## config.mk

```make
export PLATFORM = asap7
export DESIGN_NAME = oled_i2c_sequencer
export DESIGN_NICKNAME = d
export VERILOG_FILES = /design/src/rtl/oled_i2c_sequencer.sv
export SDC_FILE = /design/constraint.sdc
export NUM_CORES = 1
export LEC_CHECK = 0
export BUFFER_PORTS_ARGS = -buffer_cell BUFx2_ASAP7_75t_R
export CAP_MARGIN = 0
export CORE_MARGIN = 2.5
export CORE_UTILIZATION = 56
export CORNER = BC
export CTS_CLUSTER_DIAMETER = 30
export DETAILED_ROUTE_END_ITERATION = 16
export PLACE_DENSITY_LB_ADDON = 0.15
export SLEW_MARGIN = 5
export SYNTH_ARGS = -nofsm -noshare
export SYNTH_HDL_FRONTEND = slang
export SYNTH_SLANG_ARGS = --single-unit
```

## constraint.sdc

```tcl
# times in ps, capacitances in fF
create_clock -name clk -period 405 [get_ports clk]
set_input_delay 20.25 -clock clk [delete_from_list [all_inputs] [get_ports clk]]
set_output_delay 20.25 -clock clk [all_outputs]
set_load 1 [all_outputs]
```

## src/rtl/oled_i2c_sequencer.sv

```systemverilog
// SSD1306 transaction sequencer. On start it sends the 25-byte init list
// as one I2C write (addr, ctrl 0x00, list), then streams MSG_LEN message
// bytes as a second write (addr, ctrl 0x40, data). Bytes go to the shared
// I2C byte engine over a req/ack handshake. A NACKed transaction restarts
// from its address byte, up to MAX_RETRY extra attempts.
module oled_i2c_sequencer #(
   parameter logic [6:0]  DEV_ADDR  = 7'h3C,
   parameter int unsigned MSG_LEN   = 5,
   parameter int unsigned MAX_RETRY = 2,
   localparam int unsigned MSG_AW   = (MSG_LEN > 1) ? $clog2(MSG_LEN) : 1
) (
   input  logic              clk,
   input  logic              rst_n,
   input  logic              start,
   output logic              busy,
   output logic              done,
   output logic              error,
   output logic [MSG_AW-1:0] msg_addr,
   input  logic [7:0]        msg_data,
   output logic              bus_req,
   output logic              bus_start,
   output logic              bus_stop,
   output logic [7:0]        bus_data,
   input  logic              bus_ack,
   input  logic              bus_nack
);

   typedef enum logic [3:0] {
      IDLE, C_ADDR, C_CTRL, C_BYTE, D_ADDR, D_CTRL, D_BYTE, GAP, FIN, ERR
   } state_t;

   localparam logic [7:0] ADDR_BYTE = {DEV_ADDR, 1'b0};
   localparam logic [7:0] CTRL_CMD  = 8'h00;
   localparam logic [7:0] CTRL_DATA = 8'h40;
   localparam int unsigned ROM_LEN  = 25;
   localparam logic [4:0] ROM_LAST  = 5'(ROM_LEN - 1);
   localparam logic [0:ROM_LEN-1][7:0] INIT_ROM = {
      8'hAE, 8'hD5, 8'h80, 8'hA8, 8'h3F, 8'hD3, 8'h00, 8'h40, 8'h8D,
      8'h14, 8'h20, 8'h00, 8'hA1, 8'hC8, 8'hDA, 8'h12, 8'h81, 8'hCF,
      8'hD9, 8'hF1, 8'hDB, 8'h40, 8'hA4, 8'hA6, 8'hAF
   };
   localparam logic [MSG_AW-1:0] MSG_LAST = MSG_AW'(MSG_LEN - 1);
   localparam int unsigned RETRY_W = (MAX_RETRY > 0) ? $clog2(MAX_RETRY + 1) : 1;
   localparam logic [RETRY_W-1:0] RETRY_MAX = RETRY_W'(MAX_RETRY);

   state_t              r_state;
   state_t              r_pend;      // byte state to enter when GAP ends
   logic [4:0]          r_rom_idx;
   logic [MSG_AW-1:0]   r_msg_idx;
   logic [RETRY_W-1:0]  r_retry;
   logic                r_busy;
   logic                r_done;
   logic                r_error;
   logic                r_bus_req;
   logic                r_bus_start;
   logic                r_bus_stop;
   logic [7:0]          r_bus_data;

   logic [7:0]          w_load_data;
   logic                w_load_start;
   logic                w_load_stop;
   logic                w_in_cmd;

   assign busy      = r_busy;
   assign done      = r_done;
   assign error     = r_error;
   assign msg_addr  = r_msg_idx;
   assign bus_req   = r_bus_req;
   assign bus_start = r_bus_start;
   assign bus_stop  = r_bus_stop;
   assign bus_data  = r_bus_data;

   assign w_in_cmd = (r_state == C_ADDR) || (r_state == C_CTRL) || (r_state == C_BYTE);

   // Decode the byte and flags to present when GAP hands over to r_pend.
   always_comb begin
      // NOTE: every output gets a default first so no path infers a latch.
      w_load_data  = 8'h00;
      w_load_start = 1'b0;
      w_load_stop  = 1'b0;
      case (r_pend)
         C_ADDR, D_ADDR: begin
            w_load_data  = ADDR_BYTE;
            w_load_start = 1'b1;
         end
         C_CTRL: w_load_data = CTRL_CMD;
         C_BYTE: begin
            w_load_data = INIT_ROM[r_rom_idx];
            w_load_stop = (r_rom_idx == ROM_LAST);
         end
         D_CTRL: w_load_data = CTRL_DATA;
         D_BYTE: begin
            w_load_data = msg_data;
            w_load_stop = (r_msg_idx == MSG_LAST);
         end
         default: ;
      endcase
   end

   // Sequencer FSM with registered handshake and status outputs.
   always_ff @(posedge clk or negedge rst_n) begin
      if (!rst_n) begin
         r_state     <= IDLE;
         r_pend      <= IDLE;
         r_rom_idx   <= '0;
         r_msg_idx   <= '0;
         r_retry     <= '0;
         r_busy      <= 1'b0;
         r_done      <= 1'b0;
         r_error     <= 1'b0;
         r_bus_req   <= 1'b0;
         r_bus_start <= 1'b0;
         r_bus_stop  <= 1'b0;
         r_bus_data  <= 8'h00;
      end else begin
         // NOTE: non-blocking assignments keep every register updating from
         // the pre-edge values, independent of statement order.
         r_done <= 1'b0;
         case (r_state)
            IDLE: begin
               if (start) begin
                  r_state     <= C_ADDR;
                  r_busy      <= 1'b1;
                  r_error     <= 1'b0;
                  r_retry     <= '0;
                  r_rom_idx   <= '0;
                  r_msg_idx   <= '0;
                  r_bus_req   <= 1'b1;
                  r_bus_data  <= ADDR_BYTE;
                  r_bus_start <= 1'b1;
                  r_bus_stop  <= 1'b0;
               end
            end
            GAP: begin
               r_state     <= r_pend;
               r_bus_req   <= 1'b1;
               r_bus_data  <= w_load_data;
               r_bus_start <= w_load_start;
               r_bus_stop  <= w_load_stop;
            end
            FIN, ERR: r_state <= IDLE;
            default: begin
               if (r_bus_req && bus_ack) begin
                  r_bus_req   <= 1'b0;
                  r_bus_start <= 1'b0;
                  r_bus_stop  <= 1'b0;
                  r_bus_data  <= 8'h00;
                  if (bus_nack) begin
                     if (r_retry < RETRY_MAX) begin
                        // Engine already sent STOP; restart this transaction.
                        r_retry   <= r_retry + 1'b1;
                        r_rom_idx <= '0;
                        r_msg_idx <= '0;
                        r_pend    <= w_in_cmd ? C_ADDR : D_ADDR;
                        r_state   <= GAP;
                     end else begin
                        r_state <= ERR;
                        r_error <= 1'b1;
                        r_busy  <= 1'b0;
                     end
                  end else begin
                     r_state <= GAP;
                     case (r_state)
                        C_ADDR: r_pend <= C_CTRL;
                        C_CTRL: r_pend <= C_BYTE;
                        C_BYTE: begin
                           if (r_rom_idx == ROM_LAST) begin
                              r_pend  <= D_ADDR;
                              r_retry <= '0;
                           end else begin
                              r_rom_idx <= r_rom_idx + 1'b1;
                              r_pend    <= C_BYTE;
                           end
                        end
                        D_ADDR: r_pend <= D_CTRL;
                        D_CTRL: r_pend <= D_BYTE;
                        D_BYTE: begin
                           if (r_msg_idx == MSG_LAST) begin
                              r_state <= FIN;
                              r_done  <= 1'b1;
                              r_busy  <= 1'b0;
                           end else begin
                              r_msg_idx <= r_msg_idx + 1'b1;
                              r_pend    <= D_BYTE;
                           end
                        end
                        default: ;
                     endcase
                  end
               end
            end
         endcase
      end
   end

endmodule

```

## asap7_excerpts/config.mk

```make
# From asap7/config.mk (excerpt)
# A value set with ?= is a default, which the design's own settings replace.
export DONT_USE_CELLS          = *x1p*_ASAP7* *xp*_ASAP7*
export DONT_USE_CELLS          += SDF* ICG*
export IO_PLACER_H             ?= M4
export IO_PLACER_V             ?= M5
export PLACE_DENSITY ?= 0.60
export MIN_ROUTING_LAYER       ?= M2
export MIN_CLK_ROUTING_LAYER   ?= M4
export MAX_ROUTING_LAYER       ?= M7
```

## asap7_excerpts/tech.lef

```lef
# From asap7/lef/asap7_tech_1x_201209.lef (excerpt)
LAYER M2
  TYPE ROUTING ;
  DIRECTION HORIZONTAL ;
  WIDTH 0.018 ;
  PITCH 0.045 0.036 ;
END M2
LAYER M3
  TYPE ROUTING ;
  DIRECTION VERTICAL ;
  PITCH 0.036 ;
  WIDTH 0.018 ;
END M3
LAYER M4
  TYPE ROUTING ;
  DIRECTION HORIZONTAL ;
  PITCH 0.048 ;
  WIDTH 0.024 ;
END M4
LAYER M5
  TYPE ROUTING ;
  DIRECTION VERTICAL ;
  PITCH 0.048 ;
  WIDTH 0.024 ;
END M5
LAYER M6
  TYPE ROUTING ;
  DIRECTION HORIZONTAL ;
  PITCH 0.064 ;
  WIDTH 0.032 ;
END M6
LAYER M7
  TYPE ROUTING ;
  DIRECTION VERTICAL ;
  PITCH 0.064 ;
  WIDTH 0.032 ;
  TYPE ROUTING ;
  DIRECTION VERTICAL ;
END M7
# From asap7/lef/asap7sc7p5t_28_R_1x_220121a.lef (excerpt)
SITE asap7sc7p5t
  CLASS CORE ;
  SIZE 0.054 BY 0.270 ;
END asap7sc7p5t
```

## asap7_excerpts/setRC.tcl

```tcl
# From asap7/setRC.tcl (excerpt)
# kohm/um and fF/um, for estimates until the routed wires are extracted.
set_layer_rc -layer M2 -resistance 4.62311E-02 -capacitance 1.84542E-01
set_layer_rc -layer M3 -resistance 3.63251E-02 -capacitance 1.53955E-01
set_layer_rc -layer M4 -resistance 2.03083E-02 -capacitance 1.89434E-01
set_layer_rc -layer M5 -resistance 1.93005E-02 -capacitance 1.71593E-01
set_layer_rc -layer M6 -resistance 1.18619E-02 -capacitance 1.76146E-01
set_layer_rc -layer M7 -resistance 1.25311E-02 -capacitance 1.47030E-01
set_wire_rc -signal -resistance 3.23151E-02 -capacitance 1.73323E-01
set_wire_rc -clock -resistance 5.13971E-02 -capacitance 1.44549E-01
```

## asap7_excerpts/cells.lib

```liberty
/* Excerpt of the cell library that the flow read, with its values unchanged. Cells: for some kinds
   of gate, the type with the most total area after synthesis of the first run. It also covers part
   of the worst setup path after synthesis of the first run. Some of that path's arcs have their
   delay table, with only the index points near the path's slews and loads. Where several tables fit
   an arc's edges, the slowest sets its delay; tables that set no delay on this path are left out.
   All files have the units and conditions of the first. Other cells, attributes and tables are
   omitted. */
/* asap7/lib/NLDM/asap7sc7p5t_AO_RVT_FF_nldm_211120.lib.gz */
library (asap7sc7p5t_AO_RVT_FF_nldm_211120) {
  delay_model : table_lookup;
  capacitive_load_unit (1,ff);
  leakage_power_unit : "1pW";
  time_unit : "1ps";
  voltage_unit : "1V";
  input_threshold_pct_fall : 50;
  input_threshold_pct_rise : 50;
  nom_temperature : 0;
  nom_voltage : 0.77;
  output_threshold_pct_fall : 50;
  output_threshold_pct_rise : 50;
  slew_lower_threshold_pct_fall : 10;
  slew_lower_threshold_pct_rise : 10;
  slew_upper_threshold_pct_fall : 90;
  slew_upper_threshold_pct_rise : 90;
  operating_conditions (PVT_0P77V_0C) {
    process : 1;
    temperature : 0;
    voltage : 0.77;
  }
  lu_table_template (delay_template_7x7_x1) {
    variable_1 : input_net_transition;
    variable_2 : total_output_net_capacitance;
  }
  cell (AO21x1_ASAP7_75t_R) {
    area : 0.08748;
    leakage_power () {
      value : 82.0151;
    }
    pin (Y) {
      direction : output;
      function : "(A1 * A2) + (B)";
    }
    pin (A1) {
      direction : input;
      capacitance : 0.620008;
    }
    pin (A2) {
      direction : input;
      capacitance : 0.634173;
    }
    pin (B) {
      direction : input;
      capacitance : 0.634463;
    }
  }
  cell (AOI21x1_ASAP7_75t_R) {
    area : 0.11664;
    pin (Y) {
      direction : output;
      function : "(!A1 * !B) + (!A2 * !B)";
      timing () {
        related_pin : "B";
        timing_sense : negative_unate;
        timing_type : combinational;
        when : "(A1 * !A2)";
        cell_rise (delay_template_7x7_x1) {
          index_1 ("10, 20");
          index_2 ("0.36, 0.72");
          values ( \
            "8.05003, 9.04459", \
            "10.1169, 11.4443" \
          );
        }
      }
    }
    pin (A1) {
      direction : input;
      capacitance : 1.23979;
    }
    pin (A2) {
      direction : input;
      capacitance : 1.08977;
    }
    pin (B) {
      direction : input;
      capacitance : 1.24162;
    }
  }
}
/* asap7/lib/NLDM/asap7sc7p5t_INVBUF_RVT_FF_nldm_220122.lib.gz */
library (asap7sc7p5t_INVBUF_RVT_FF_nldm_211120) {
  lu_table_template (delay_template_7x7_x1) {
    variable_1 : input_net_transition;
    variable_2 : total_output_net_capacitance;
  }
  cell (BUFx3_ASAP7_75t_R) {
    area : 0.08748;
    pin (Y) {
      direction : output;
      function : "A";
      timing () {
        related_pin : "A";
        timing_sense : positive_unate;
        timing_type : combinational;
        cell_fall (delay_template_7x7_x1) {
          index_1 ("20, 40");
          index_2 ("5.76, 11.52");
          values ( \
            "21.196, 26.0084", \
            "26.0286, 30.9357" \
          );
        }
      }
    }
    pin (A) {
      direction : input;
      capacitance : 0.693513;
    }
  }
}
/* asap7/lib/NLDM/asap7sc7p5t_OA_RVT_FF_nldm_211120.lib.gz */
library (asap7sc7p5t_OA_RVT_FF_nldm_211120) {
  lu_table_template (delay_template_7x7_x1) {
    variable_1 : input_net_transition;
    variable_2 : total_output_net_capacitance;
  }
  cell (OA211x2_ASAP7_75t_R) {
    area : 0.11664;
    leakage_power () {
      value : 109.87;
    }
    pin (Y) {
      direction : output;
      function : "(A1 * B * C) + (A2 * B * C)";
      timing () {
        related_pin : "B";
        timing_sense : positive_unate;
        timing_type : combinational;
        when : "(A1 * A2 * C)";
        cell_fall (delay_template_7x7_x1) {
          index_1 ("10, 20");
          index_2 ("1.44, 2.88");
          values ( \
            "27.1545, 30.0301", \
            "30.2822, 33.1619" \
          );
        }
      }
    }
    pin (A1) {
      direction : input;
      capacitance : 0.541166;
    }
    pin (A2) {
      direction : input;
      capacitance : 0.570419;
    }
    pin (B) {
      direction : input;
      capacitance : 0.437017;
    }
    pin (C) {
      direction : input;
      capacitance : 0.447261;
    }
  }
}
/* asap7/lib/NLDM/asap7sc7p5t_SIMPLE_RVT_FF_nldm_211120.lib.gz */
library (asap7sc7p5t_SIMPLE_RVT_FF_nldm_250407) {
  lu_table_template (delay_template_7x7) {
    variable_1 : input_net_transition;
    variable_2 : total_output_net_capacitance;
  }
  cell (NAND2x1_ASAP7_75t_R) {
    area : 0.08748;
    cell_leakage_power : 73.0228;
    leakage_power () {
      value : 73.0228;
    }
    pin (Y) {
      direction : output;
      function : "(!A) + (!B)";
    }
    pin (A) {
      direction : input;
      capacitance : 1.07898;
    }
    pin (B) {
      direction : input;
      capacitance : 1.08055;
    }
  }
  cell (OR4x1_ASAP7_75t_R) {
    area : 0.10206;
    pin (Y) {
      direction : output;
      function : "(A) + (B) + (C) + (D)";
      timing () {
        related_pin : "B";
        timing_sense : positive_unate;
        timing_type : combinational;
        cell_fall (delay_template_7x7) {
          index_1 ("10, 20, 40");
          index_2 ("2.88, 5.76");
          values ( \
            "32.2623, 40.1823", \
            "34.3977, 42.3257", \
            "38.4304, 46.4657" \
          );
        }
      }
    }
    pin (A) {
      direction : input;
      capacitance : 0.65693;
    }
    pin (B) {
      direction : input;
      capacitance : 0.613645;
    }
    pin (C) {
      direction : input;
      capacitance : 0.612334;
    }
    pin (D) {
      direction : input;
      capacitance : 0.630443;
    }
  }
}
/* asap7/lib/NLDM/asap7sc7p5t_SEQ_RVT_FF_nldm_220123.lib */
library (asap7sc7p5t_SEQ_RVT_FF_nldm_220123) {
  cell (DFFASRHQNx1_ASAP7_75t_R) {
    area : 0.37908;
    leakage_power () {
      value : 190.671;
    }
    pin (QN) {
      direction : output;
      function : "IQN";
    }
    pin (CLK) {
      direction : input;
      capacitance : 0.503152;
    }
    pin (D) {
      direction : input;
      capacitance : 0.623429;
    }
    pin (RESETN) {
      direction : input;
      capacitance : 0.802909;
    }
    pin (SETN) {
      direction : input;
      capacitance : 1.16446;
    }
    ff (IQN,IQNN) {
      clear : "!SETN";
      clocked_on : "CLK";
      next_state : "!D";
      preset : "!RESETN";
    }
  }
}
```

# Yosys cells after proc, flatten, opt, wreduce, memory -nomap -nowiden
# Memories as Yosys holds them, arrays and structs flattened.
# Cells that the tools add are included.
# Widths: inputs -> output; s select.
[classes]
add_sub_neg = 3
order_cmp = 2
n_eq_ne = 24
muxes = 63
bitwise = 4
n_reduce_logical = 25
[op_table]
columns = ["operator", "n"]
rows = [
  ["$mux 4", 9],
  ["$mux 8", 4],
  ["$pmux 8 s4", 1],
  ["$mux 5", 6],
  ["$eq 4x3->1 const B", 7],
  ["$mux 3", 8],
  ["$pmux 4 s6", 1],
  ["$pmux 8 s3", 1],
  ["$reduce_and 6->1", 4],
  ["$mux 1", 17],
  ["$reduce_bool 3->1", 5],
  ["$eq 4x2->1 const B", 3],
  ["$mux 2", 6],
  ["$pmux 4 s3", 1],
  ["$pmux 5 s2", 1],
  ["$reduce_and 5->1", 2],
  ["$ne 3x2->1 const B", 3],
  ["$pmux 1 s3", 3],
  ["$eq 4x1->1 const B", 2],
  ["$eq 4x4->1 const B", 2],
  ["$reduce_bool 7->1", 1],
  ["$ge 6x6->1 const B", 1],
  ["$not 5->6", 1],
  ["$pmux 1 s2", 3],
  ["23 further kinds", 29],
]
[word_totals]
regBits = 32
mem_bits_ro = 256
inputBits = 13
output_inout_bits = 17
elab_cells = 134
n_memories = 1
[mem_list]
columns = ["memory", "depth", "word_bits", "read_ports", "rd_ports_with_merged_regs", "wr", "line", "rtl"]
rows = [
  ["(no name shown)", 32, 8, 1, 0, 0, "88", "w_load_data = INIT_ROM[r_rom_idx];"],
]

# Logic depth before layout (Yosys ltp)
# Gate-level depths: netlist of the first run.
[logic_depth]
ltp_word = 6
depth_mapped = 8
depth_no_buf = 5

# Least setup slack after synthesis of the first run
# No wires, ideal clock.
[synth_path]
path_type = "register -> register"
start = "register r_state[2]"
end = "register r_pend[2]"
setup_ps = 15.1
t_arrival_ps = 187.3
required_ps = 389.9
path_slack_ps = 202.6
stages_incl_launch_ff = 6
n_path_buf = 1
period_less_slack_ps = 202.4
cell_sequence = "DFFASRHQNx1 BUFx3 OR4x1 OA31x2 OA211x2 AOI21x1"
[synth_via]
elab_chain_len = 6
elab_cells_between_ends = 21
classes_between = "eq/ne (10); mux (4); bitwise (1); reduce/logical (6)"
[synth_rtl]
columns = ["item", "line", "rtl"]
rows = [
  ["start, declared", "46", "state_t r_state;"],
  ["start signal, assigned", "135", "r_state <= r_pend;"],
  ["$eq 4x1->1 / $eq 4x2->1 (equally long branches)", "73, 163", ""],
  ["$logic_or 1x1->1 (2 in series)", "73", "assign w_in_cmd = (r_state == C_ADDR) || (r_state == C_CTRL) || (r_state == C_BYTE);"],
  ["$mux 3", "154", "r_pend <= w_in_cmd ? C_ADDR : D_ADDR;"],
  ["$mux 4", "149", "if (r_retry < RETRY_MAX) begin"],
  ["$mux 4", "148", "if (bus_nack) begin"],
  ["end signal, assigned", "154", ""],
  ["end, declared", "47", "state_t r_pend;"],
]
# Parallel ways exist; a longest one is shown, timed or not. The select of a mux whose other input is x is not followed.
# A chain may end at the register's enable or synchronous reset.

# Worst setup path in the final report of the first run
[layout_path]
start = "register r_state[2]"
end = "register r_msg_idx[0], in the netlist msg_addr[0]"
[layout_via]
elab_chain_len = 4
elab_cells_between_ends = 14
classes_between = "eq/ne (7); mux (1); bitwise (1); reduce/logical (5)"
[layout_rtl]
columns = ["item", "line", "rtl"]
rows = [
  ["$eq 4x4->1 / $eq 4x3->1 (equally long branches)", "119", "case (r_state)"],
  ["$reduce_or 3->1 (no line)", "-", ""],
  ["$not 1->1 (no line)", "-", ""],
  ["$reduce_and 6->1 (no line)", "-", ""],
  ["end signal, assigned", "183", "r_msg_idx <= r_msg_idx + 1'b1;"],
  ["end, declared", "49", "logic [MSG_AW-1:0] r_msg_idx;"],
]
# Parallel ways exist; a longest one is shown, timed or not.

# The excerpt's cells in the synthesized netlist of the first run
[synth_cell_usage]
columns = ["cell_type", "n", "total_area_um2"]
rows = [
  ["DFFASRHQNx1", 31, 11.751],
  ["NAND2x1", 22, 1.925],
  ["AO21x1", 20, 1.750],
  ["OA211x2", 15, 1.750],
  ["OR4x1", 7, 0.714],
  ["AOI21x1", 3, 0.350],
  ["BUFx3", 4, 0.350],
  ["types not in the excerpt (30)", 189, 18.517],
  ["total", 291, 37.106],
]

# Worst setup path after synthesis of the first run, arc by arc
# No wires, ideal clock.
[synth_path_start]
path_type = "register -> register"
launch_clock_arrival_ps = 0.0
[synth_path_arcs]
columns = ["cell_type", "pins", "edge_in_out", "input_slew_ps", "fanout", "load_cap_fF", "cell_delay_ps"]
rows = [
  ["DFFASRHQNx1", "CLK -> QN", "rise -> fall", 0.0, 7, 4.77, 51.5],
  ["BUFx3", "A -> Y", "fall -> fall", 35.8, 10, 9.27, 28.0],
  ["OR4x1", "B -> Y", "fall -> fall", 19.1, 6, 5.14, 40.4],
  ["OA31x2", "A2 -> Y", "fall -> fall", 31.3, 8, 5.62, 28.6],
  ["OA211x2", "B -> Y", "fall -> fall", 19.9, 1, 1.24, 29.8],
  ["AOI21x1", "B -> Y", "fall -> rise", 10.8, 1, 0.62, 9.0],
]
[synth_path_end]
t_arrival_ps = 187.3
required_ps = 389.9
path_slack_ps = 202.6

==> results.json, run 1 <==
{
  "die_area_um2": 173,
  "die_x_um": 13.1,
  "io_pins": 30,
  "drv_cap": 0,
  "fin_crit_sh": 0.626,
  "stdcell_count": 394,
  "p_int_mw": 0.457,
  "vias_per_cell": 7.28,
  "path_clk_slew_ps": 24,
  "ctsHoldBuffers": 1,
  "io_buffers": 29,
  "synth-seq-cells": 31,
  "ys_warn_count": 1,
  "cts_root_buf": "BUFx2",
  "gp_congestion": 0.575,
  "start_util": 0.585,
  "setup_viol": 0,
  "max_stage_delay_ps": 85,
  "core_area_um2": 63.4,
  "synth_cell_types": 37,
  "fmax_ghz": 3.95,
  "path_max_fanout": 16,
  "finalPower_mw": 0.847,
  "drive_above_1_share": 0.292,
  "holdCritPathClass": "primary input to async pin",
  "rsz0062_at_grt": "no",
  "end_kind": "flop",
  "cp.required_ps": 430,
  "grt_usage": 0.0562,
  "p_sw_frac": 0.461,
  "synth_top_area_cell": "DFFASRHQNx1",
  "grt_pass1_wl_um": 1320,
  "period_minus_slack_ps": 253,
  "cp.arrival_ps": 278,
  "total_leakage_power_nw": 20.7,
  "routed_wirelength_um": 800,
  "status": "finished, final reports clean",
  "finalSetupTns_ps": 0,
  "cts_max_level": 2,
  "drv_slew": 0,
  "rows": 29,
  "die_h_um": 13.1,
  "drt_iter0_markers": 142,
  "first_pass_iters": 4,
  "ys_seq_area_frac": 0.317,
  "vias": 2869,
  "insertion_delay_ps": 38,
  "clock_power_share": 0.095,
  "tightest_slew_ps": 137,
  "routedWlPerCell_um": 2.03,
  "fin_nets": 348,
  "vdd_drop_max_v": 0.00420,
  "drc": 0,
  "grt_overflow_total": 0,
  "placedCellCount": 385,
  "regToRegSetupSlack_ps": 152,
  "path_cells": "AND4x2 -> AND2x2 -> AOI21x1 -> OR3x1 -> OAI22x1",
  "seqPwrFrac": 0.331,
  "cp_top_family": "simple AND/OR/NAND/NOR gates",
  "clock-sinks": 31,
  "post-cts-setup-buffers": 0,
  "cts_resized": 0,
  "syn_area_per_cell_um2": 0.128,
  "synth_top_area_share": 0.317,
  "ys_top_cells_by_area": "DFFASRHQNx1 32%, NAND2x1 5.2%, AO21x1 4.7%, OA211x2 4.7%, INVx1 4.4%",
  "ant_nets": 0,
  "diodes": 0,
  "syn_to_final_growth_pct": 10.6,
  "fin_skew_ps": 3.19,
  "layout_common_cells": "37 x INVx1, 36 x BUFx2, 31 x DFFASRHQNx1, 31 x TIEHIx1, 22 x NAND2x1",
  "grt_max_degree": 32,
  "p_comb_frac": 0.574,
  "start_kind": "flop",
  "grt_pass1_vias": 2562,
  "p_per_area_mw_per_mm2": 20600,
  "final_common_cell": "INVx1",
  "clk_path_buf_depth": 2,
  "hpwl_um": 604,
  "hold_viol": 0,
  "netSwitchingPower_mw": 0.390,
  "syn_area_um2": 37.1,
  "slew_headroom": 0.571,
  "crit_type": "flop to flop",
  "cts-buffers-inserted": 5,
  "netlist_instances": 291,
  "critPathBufInv": 0,
  "crit_slowest_cell": "DFFASRHQNx1",
  "cts_tree": "done"
}
[kinds of logic after synthesis]
kind of cell / count (synthesis) / share of synthesized area
flip-flops: 31 / 0.317
buffers and inverters: 61 / 0.0998
AND/OR/NAND/NOR: 101 / 0.262
XOR/XNOR: 3 / 0.0130
other: 1 / 0.00118
AO/OA/AOI/OAI: 94 / 0.308
[cell usage after synthesis, drive strengths merged]
master      n
AND2       11
AND3       10
AND4        6
AND5        1
AO21       20
AO22       10
AO221       6
AO31        3
AO32        9
AOI21       3
BUF        23
DFFASRHQN  31
INV        38
NAND2      22
NAND3       3
NOR2        9
NOR3        2
OA21        8
OA211      15
OA22        3
OA31        1
OAI21       6
OAI22      10
OR2        11
OR3        15
OR4         7
OR5         4
TIEHI       1
XNOR2       2
XOR2        1
[area by class of cell]
class	count	area (µm²)
Clock buffer	7	0.671
Clock inverter	1	0.0875
Fill cell	381	22.4
Inverter	38	1.68
Multi-Input combinational cell	198	21.6
Sequential cell	31	11.8
Tap cell	58	1.69
Tie cell	31	1.36
Timing Repair Buffer	30	2.19
[sequential cells by signal, indices dropped and copies added (netlist names)]
| register | flops |
|---|---|
| bus_start | 1 |
| error | 1 |
| r_retry | 2 |
| done | 1 |
| msg_addr | 3 |
| bus_req | 1 |
| r_rom_idx | 5 |
| r_pend | 3 |
| bus_stop | 1 |
| bus_data | 8 |
| r_state | 4 |
| busy | 1 |
[layer usage]
metal  part of all wire  wire (µm)  track usage
M7                    0          0            0
M4                 0.13        103       0.0241
M5                0.019         15       0.0112
M3                 0.47        373        0.106
M6                    0          0            0
M2                 0.39        308        0.131
[power groups by stage]
stage / combinational [mW] / sequential, mW / clock (mW)
2_1_floorplan: 0.517 / 0.202 / 0
3_3_place_gp: 0.482 / 0.281 / 0
3_5_place_dp: 0.484 / 0.282 / 0
4_1_cts: 0.486 / 0.279 / 0.0809
5_1_grt: 0.512 / 0.286 / 0.0855
6_report: 0.486 / 0.280 / 0.0805
[final timing paths]
path / from / to / cells past startpoint
setup reg to reg: r_state[2]$_DFFE_PN0P_ / msg_addr[0]$_DFFE_PN0P_ / 5
hold / removal: rst_n / bus_start$_DFFE_PN0P_ / 2
max in group asynchronous: rst_n / r_retry[0]$_DFFE_PN0P_ / 2
hold reg to reg: error$_DFFE_PN0P_ / error$_DFFE_PN0P_ / 1
setup / recovery: r_state[2]$_DFFE_PN0P_ / msg_addr[0]$_DFFE_PN0P_ / 5
min in group clk: msg_data[7] / bus_data[7]$_DFFE_PN0P_ / 3
[metrics by stage]
step                      utilization  cell area (µm²)  hold slack, ps  worst slack (ps)
after floorplan                     -             38.4            3.35               203
after global placement          0.634             40.2            39.8               162
after detailed placement        0.634             40.2            39.8               159
after CTS                       0.647             41.0            3.95               156
after global routing            0.647             41.0            2.36               147
final                           0.647             41.0            3.62               152
No activity file was read; power rests on OpenSTA's default activity.
==> inputs of run 2 (changes only) <==
--- a/config.mk
+++ b/config.mk
@@ -8,7 +8,7 @@
 export BUFFER_PORTS_ARGS = -buffer_cell BUFx2_ASAP7_75t_R
 export CAP_MARGIN = 0
 export CORE_MARGIN = 2.5
-export CORE_UTILIZATION = 56
+export CORE_UTILIZATION = 54
 export CORNER = BC
 export CTS_CLUSTER_DIAMETER = 30
 export DETAILED_ROUTE_END_ITERATION = 16
==> constraint.sdc (replaced) <==
# times in ps, capacitances in fF
create_clock -name clk -period 205 [get_ports clk]
set_input_delay 10.25 -clock clk [delete_from_list [all_inputs] [get_ports clk]]
set_output_delay 10.25 -clock clk [all_outputs]
set_load 1 [all_outputs]
==> results.json, run 2 (synthesized netlist as in run 1, its figures left out) <==
{
  "status": "finished, final reports clean",
  "finalSetupTns_ps": 0,
  "grt_pass1_vias": 2781,
  "vias_per_cell": 7.03,
  "path_clk_slew_ps": 24,
  "routed_wirelength_um": 838,
  "first_pass_iters": 3,
  "p_per_area_mw_per_mm2": 40800,
  "die_x_um": 13.3,
  "layout_common_cells": "44 x BUFx2, 36 x INVx1, 31 x DFFASRHQNx1, 31 x TIEHIx1, 30 x BUFx3",
  "drc": 0,
  "path_max_fanout": 7,
  "cp.arrival_ps": 239,
  "grt_max_degree": 20,
  "gp_congestion": 0.567,
  "fin_crit_sh": 0.979,
  "tightest_slew_ps": 54.8,
  "insertion_delay_ps": 38,
  "whs_ps": 6.53,
  "n_fill_cell": 328,
  "rows": 29,
  "cts_root_buf": "BUFx2",
  "grt_overflow_total": 0,
  "m4_wirelength_um": 114,
  "diodes": 0,
  "cts_tree": "done",
  "ant_nets": 0,
  "final_common_cell": "BUFx2",
  "crit_type": "flop to flop",
  "setup_viol": 0,
  "grt_usage": 0.0570,
  "grt_pass1_wl_um": 1370,
  "max_stage_delay_ps": 60,
  "start_util": 0.577,
  "crit_slowest_cell": "DFFASRHQNx1",
  "wl_m3_um": 409,
  "io_buffers": 29,
  "fmax_ghz": 4.98,
  "period_minus_slack_ps": 201,
  "syn_to_final_growth_pct": 21.6,
  "io_pins": 30,
  "fin_area_um2": 45.1,
  "clk_path_buf_depth": 2,
  "die_h_um": 13.3,
  "fin_nets": 392,
  "start_kind": "flop",
  "drv_cap": 0,
  "total_leakage_power_nw": 25.1,
  "critPathBufInv": 1,
  "slew_headroom": 0.829,
  "hpwl_um": 641,
  "drv_slew": 0,
  "cp_top_family": "simple AND/OR/NAND/NOR gates",
  "holdCritPathClass": "primary input to flop",
  "hold_viol": 0,
  "fin_skew_ps": 3.24,
  "end_kind": "flop",
  "clock-sinks": 31,
  "die_area_um2": 177,
  "route.layer.m2.wl_um": 300,
  "vdd_drop_max_v": 0.00791,
  "routedWlPerCell_um": 1.91,
  "cp.required_ps": 243,
  "finalPower_mw": 1.84,
  "place_area_um2": 43.2,
  "drive_above_1_share": 0.382,
  "path_cells": "OR2x6 -> OR3x2 -> OA21x2 -> BUFx6f -> AO221x1 -> OA22x2",
  "cts-buffers-inserted": 5,
  "cts_max_level": 2,
  "core_area_um2": 64.3,
  "drt_iter0_markers": 130,
  "largest_reg_flops": 8,
  "vias": 3078
}
-- run 2: cell types whose count changed in the layout (fill, tap and decap cells not counted) --
cell | before | now
BUFx2 | 36 | 44
BUFx6f | 0 | 5
INVx2 | 1 | 2
AND4x2 | 2 | 3
INVx1 | 37 | 36
BUFx3 | 0 | 30
OR3x1 | 13 | 12
AND4x1 | 4 | 3
OA21x2 | 8 | 9
OR3x2 | 2 | 3
-- run 2: metal layers --
layer / GRT usage / share of wire / vias up
M6: 0 / 0 / 0
M4: 0.0213 / 0.14 / 16
M2: 0.130 / 0.36 / 1670
M1: - / - / 1194
M7: 0 / 0 / -
M3: 0.114 / 0.49 / 198
M5: 0.0106 / 0.017 / 0
-- run 2: per-stage QoR --
stage | utilization | worst slack (ps) | cells
after CTS | 0.696 | 0.347 | 435
after global placement | 0.672 | 5.76 | 417
final | 0.702 | 4.36 | 438
after detailed placement | 0.672 | 2.56 | 417
after floorplan | - | 2.56 | 321
after global routing | 0.702 | -0.708 | 438
-- run 2: power breakdown --
group | switching, mW | total (mW) | internal (mW) | leakage [nW]
registers | 0.0756 | 0.410 | 0.334 | 3.41
logic | 0.649 | 1.27 | 0.624 | 21.1
clock network | 0.0846 | 0.160 | 0.0749 | 0.554
total | 0.809 | 1.84 | 1.03 | 25.1
-- run 2: repair_timing --
| item | in CTS | in global routing |
|---|---|---|
| resized for setup | 0 | 4 |
| pin swaps | 0 | 1 |
| endpoints found under the hold margin | 36 | 0 |
| cloned | 0 | 1 |
| setup buffers | 1 | 2 |
| endpoints found under the setup margin | 2 | 13 |
| hold buffers | 9 | 0 |
-- run 2: path summary, 6_finish.rpt --
| path | end | slack (ps) | cells after the start | start |
|---|---|---|---|---|
| min in group asynchronous | bus_data[7]$_DFFE_PN0P_ | 10 | 4 | rst_n |
| worst max register to register | r_state[0]$_DFFE_PN0P_ | 4 | 6 | r_state[0]$_DFFE_PN0P_ |
| max in group asynchronous | r_state[2]$_DFFE_PN0P_ | 143 | 5 | rst_n |
| worst max-delay path | r_state[0]$_DFFE_PN0P_ | 4 | 6 | r_state[0]$_DFFE_PN0P_ |
| worst min-delay path | done$_DFF_PN0_ | 7 | 4 | bus_nack |
| worst min register to register | error$_DFFE_PN0P_ | 40 | 1 | error$_DFFE_PN0P_ |
-- run 2: worst min-delay path, stage by stage --
cell	delay [ps]
BUFx2	11
BUFx3	18
OR3x1	13
INVx1	5
-- run 2: cell type report --
class	count	area (µm²)	share of cell area
clock buffer	7	0.671	0.0149
tap	58	1.69	0.0375
multi-input combinational	199	21.7	0.482
tie	31	1.36	0.0301
clock inverter	1	0.0875	0.00194
inverter	38	1.69	0.0375
timing repair buffer	73	6.12	0.136
sequential	31	11.8	0.261
==> inputs of run 3 (changes only) <==
--- a/config.mk
+++ b/config.mk
@@ -12,7 +12,7 @@
 export CORNER = BC
 export CTS_CLUSTER_DIAMETER = 30
 export DETAILED_ROUTE_END_ITERATION = 16
-export PLACE_DENSITY_LB_ADDON = 0.15
+export PLACE_DENSITY = 0.79
 export SLEW_MARGIN = 5
 export SYNTH_ARGS = -nofsm -noshare
 export SYNTH_HDL_FRONTEND = slang
==> results.json, run 3 (synthesized netlist as in run 1, its figures left out) <==
{
  "die_area_um2": 177,
  "hpwl_um": 647,
  "die_h_um": 13.3,
  "worstReg2RegStart": "r_state[1]$_DFFE_PN0P_",
  "path_max_fanout": 8,
  "cp.required_ps": 229,
  "grt_overflow_total": 0,
  "fin_skew_ps": 3.09,
  "clk_path_buf_depth": 2,
  "stdcell_count": 433,
  "drt_iter0_markers": 88,
  "vias": 3113,
  "routedWlPerCell_um": 1.92,
  "rows": 29,
  "grt_usage": 0.0558,
  "route.layer.m2.wl_um": 311,
  "vias_per_cell": 7.19,
  "start_kind": "flop",
  "period_minus_slack_ps": 200,
  "status": "finished, final reports clean",
  "fin_nets": 387,
  "fin_crit_sh": 0.977,
  "cts_tree": "done",
  "finalPower_mw": 1.83,
  "startpoint": "r_state[1]$_DFFE_PN0P_",
  "finalCoreUtilization": 0.696,
  "worst-r2r-cell-count": 5,
  "grt_pass1_wl_um": 1330,
  "vdd_drop_max_v": 0.00795,
  "drc": 0,
  "cts-buffers-inserted": 5,
  "holdCritPathClass": "primary input to async pin",
  "diodes": 0,
  "first_pass_iters": 4,
  "cts_root_buf": "BUFx2",
  "rr_endpoint": "r_pend[2]$_DFFE_PN0P_",
  "gp_congestion": 0.568,
  "slew_headroom": 0.708,
  "die_x_um": 13.3,
  "endpoint": "r_pend[2]$_DFFE_PN0P_",
  "io_buffers": 29,
  "hold_viol": 0,
  "total_leakage_power_nw": 24.7,
  "cts_max_level": 2,
  "layout_common_cells": "43 x BUFx2, 36 x INVx1, 31 x DFFASRHQNx1, 31 x TIEHIx1, 26 x BUFx3",
  "whs_ps": 6.61,
  "regToRegSetupSlack_ps": 5,
  "placedCellCount": 415,
  "grt_pass1_vias": 2734,
  "worst_slack_ps": 4.66,
  "clock-sinks": 31,
  "m4_wirelength_um": 111,
  "p_per_area_mw_per_mm2": 40800,
  "final_common_cell": "BUFx2",
  "place_area_um2": 43.1,
  "fin_area_um2": 44.7,
  "ant_nets": 0,
  "fmax_ghz": 4.99,
  "crit_type": "flop to flop",
  "finalSetupTns_ps": 0,
  "drv_cap": 0,
  "syn_to_final_growth_pct": 20.5,
  "rsz0062_at_grt": "no",
  "end_kind": "flop",
  "io_pins": 30,
  "drive_above_1_share": 0.371,
  "place_ws_ps": 2.02,
  "path_clk_slew_ps": 22,
  "tightest_slew_ps": 93.6,
  "grt_max_degree": 28,
  "routed_wirelength_um": 833,
  "setup_viol": 0,
  "start_util": 0.577,
  "insertion_delay_ps": 37,
  "cp.arrival_ps": 224,
  "core_area_um2": 64.3,
  "largest_reg_flops": 8,
  "drv_slew": 0,
  "wl_m3_um": 395
}
-- run 3: area by class of cell --
cell class	instances	area, µm²
repair buffers	68	5.70
flip-flops and latches	31	11.8
tie cells	31	1.36
fillers	354	19.6
inverters	38	1.69
clock buffers	8	0.787
well taps	58	1.69
multi-input cells	199	21.7
-- run 3: how the worst min path moves through the flow --
| stage | slack, ps | start | endpoint |
|---|---|---|---|
| 6_report | 7 | rst_n | bus_stop$_DFFE_PN0P_ |
| 5_1_grt | 6 | msg_data[7] | bus_data[7]$_DFFE_PN0P_ |
| 4_1_cts | 6 | bus_nack | done$_DFF_PN0_ |
| 3_5_place_dp | 30 | rst_n | bus_data[7]$_DFFE_PN0P_ |
| 3_3_place_gp | 30 | rst_n | bus_data[1]$_DFFE_PN0P_ |
| 2_1_floorplan | -7 | rst_n | bus_data[0]$_DFFE_PN0P_ |
-- run 3: repair_timing --
| action | CTS | global route |
|---|---|---|
| setup buffers | 0 | 1 |
| endpoints found under the hold margin | 36 | 0 |
| hold buffers | 8 | 0 |
| endpoints found under the setup margin | 2 | 6 |
| resized for setup | 0 | 2 |
| gates cloned | 1 | 0 |
| pin swaps | 0 | 2 |
-- run 3: power by group --
| part | internal (mW) | switching (mW) | total (mW) |
|---|---|---|---|
| Clock | 0.0826 | 0.0773 | 0.160 |
| Sequential | 0.334 | 0.0825 | 0.417 |
| Combinational | 0.609 | 0.639 | 1.25 |
-- run 3: per-layer routing --
layer	up-vias	part of all wire	global-route usage
M7	-	0	0
M6	0	0	0
M5	0	0.017	0.0104
M4	15	0.13	0.0213
M3	202	0.47	0.108
M2	1712	0.37	0.130
M1	1184	-	-
-- run 3: worst max-delay path, cell delays in order (launching register included) --
cell         delay (ps)
DFFASRHQNx1          59
BUFx3                25
OR4x1                32
OA31x2               28
OA211x2              32
AOI21x1               9
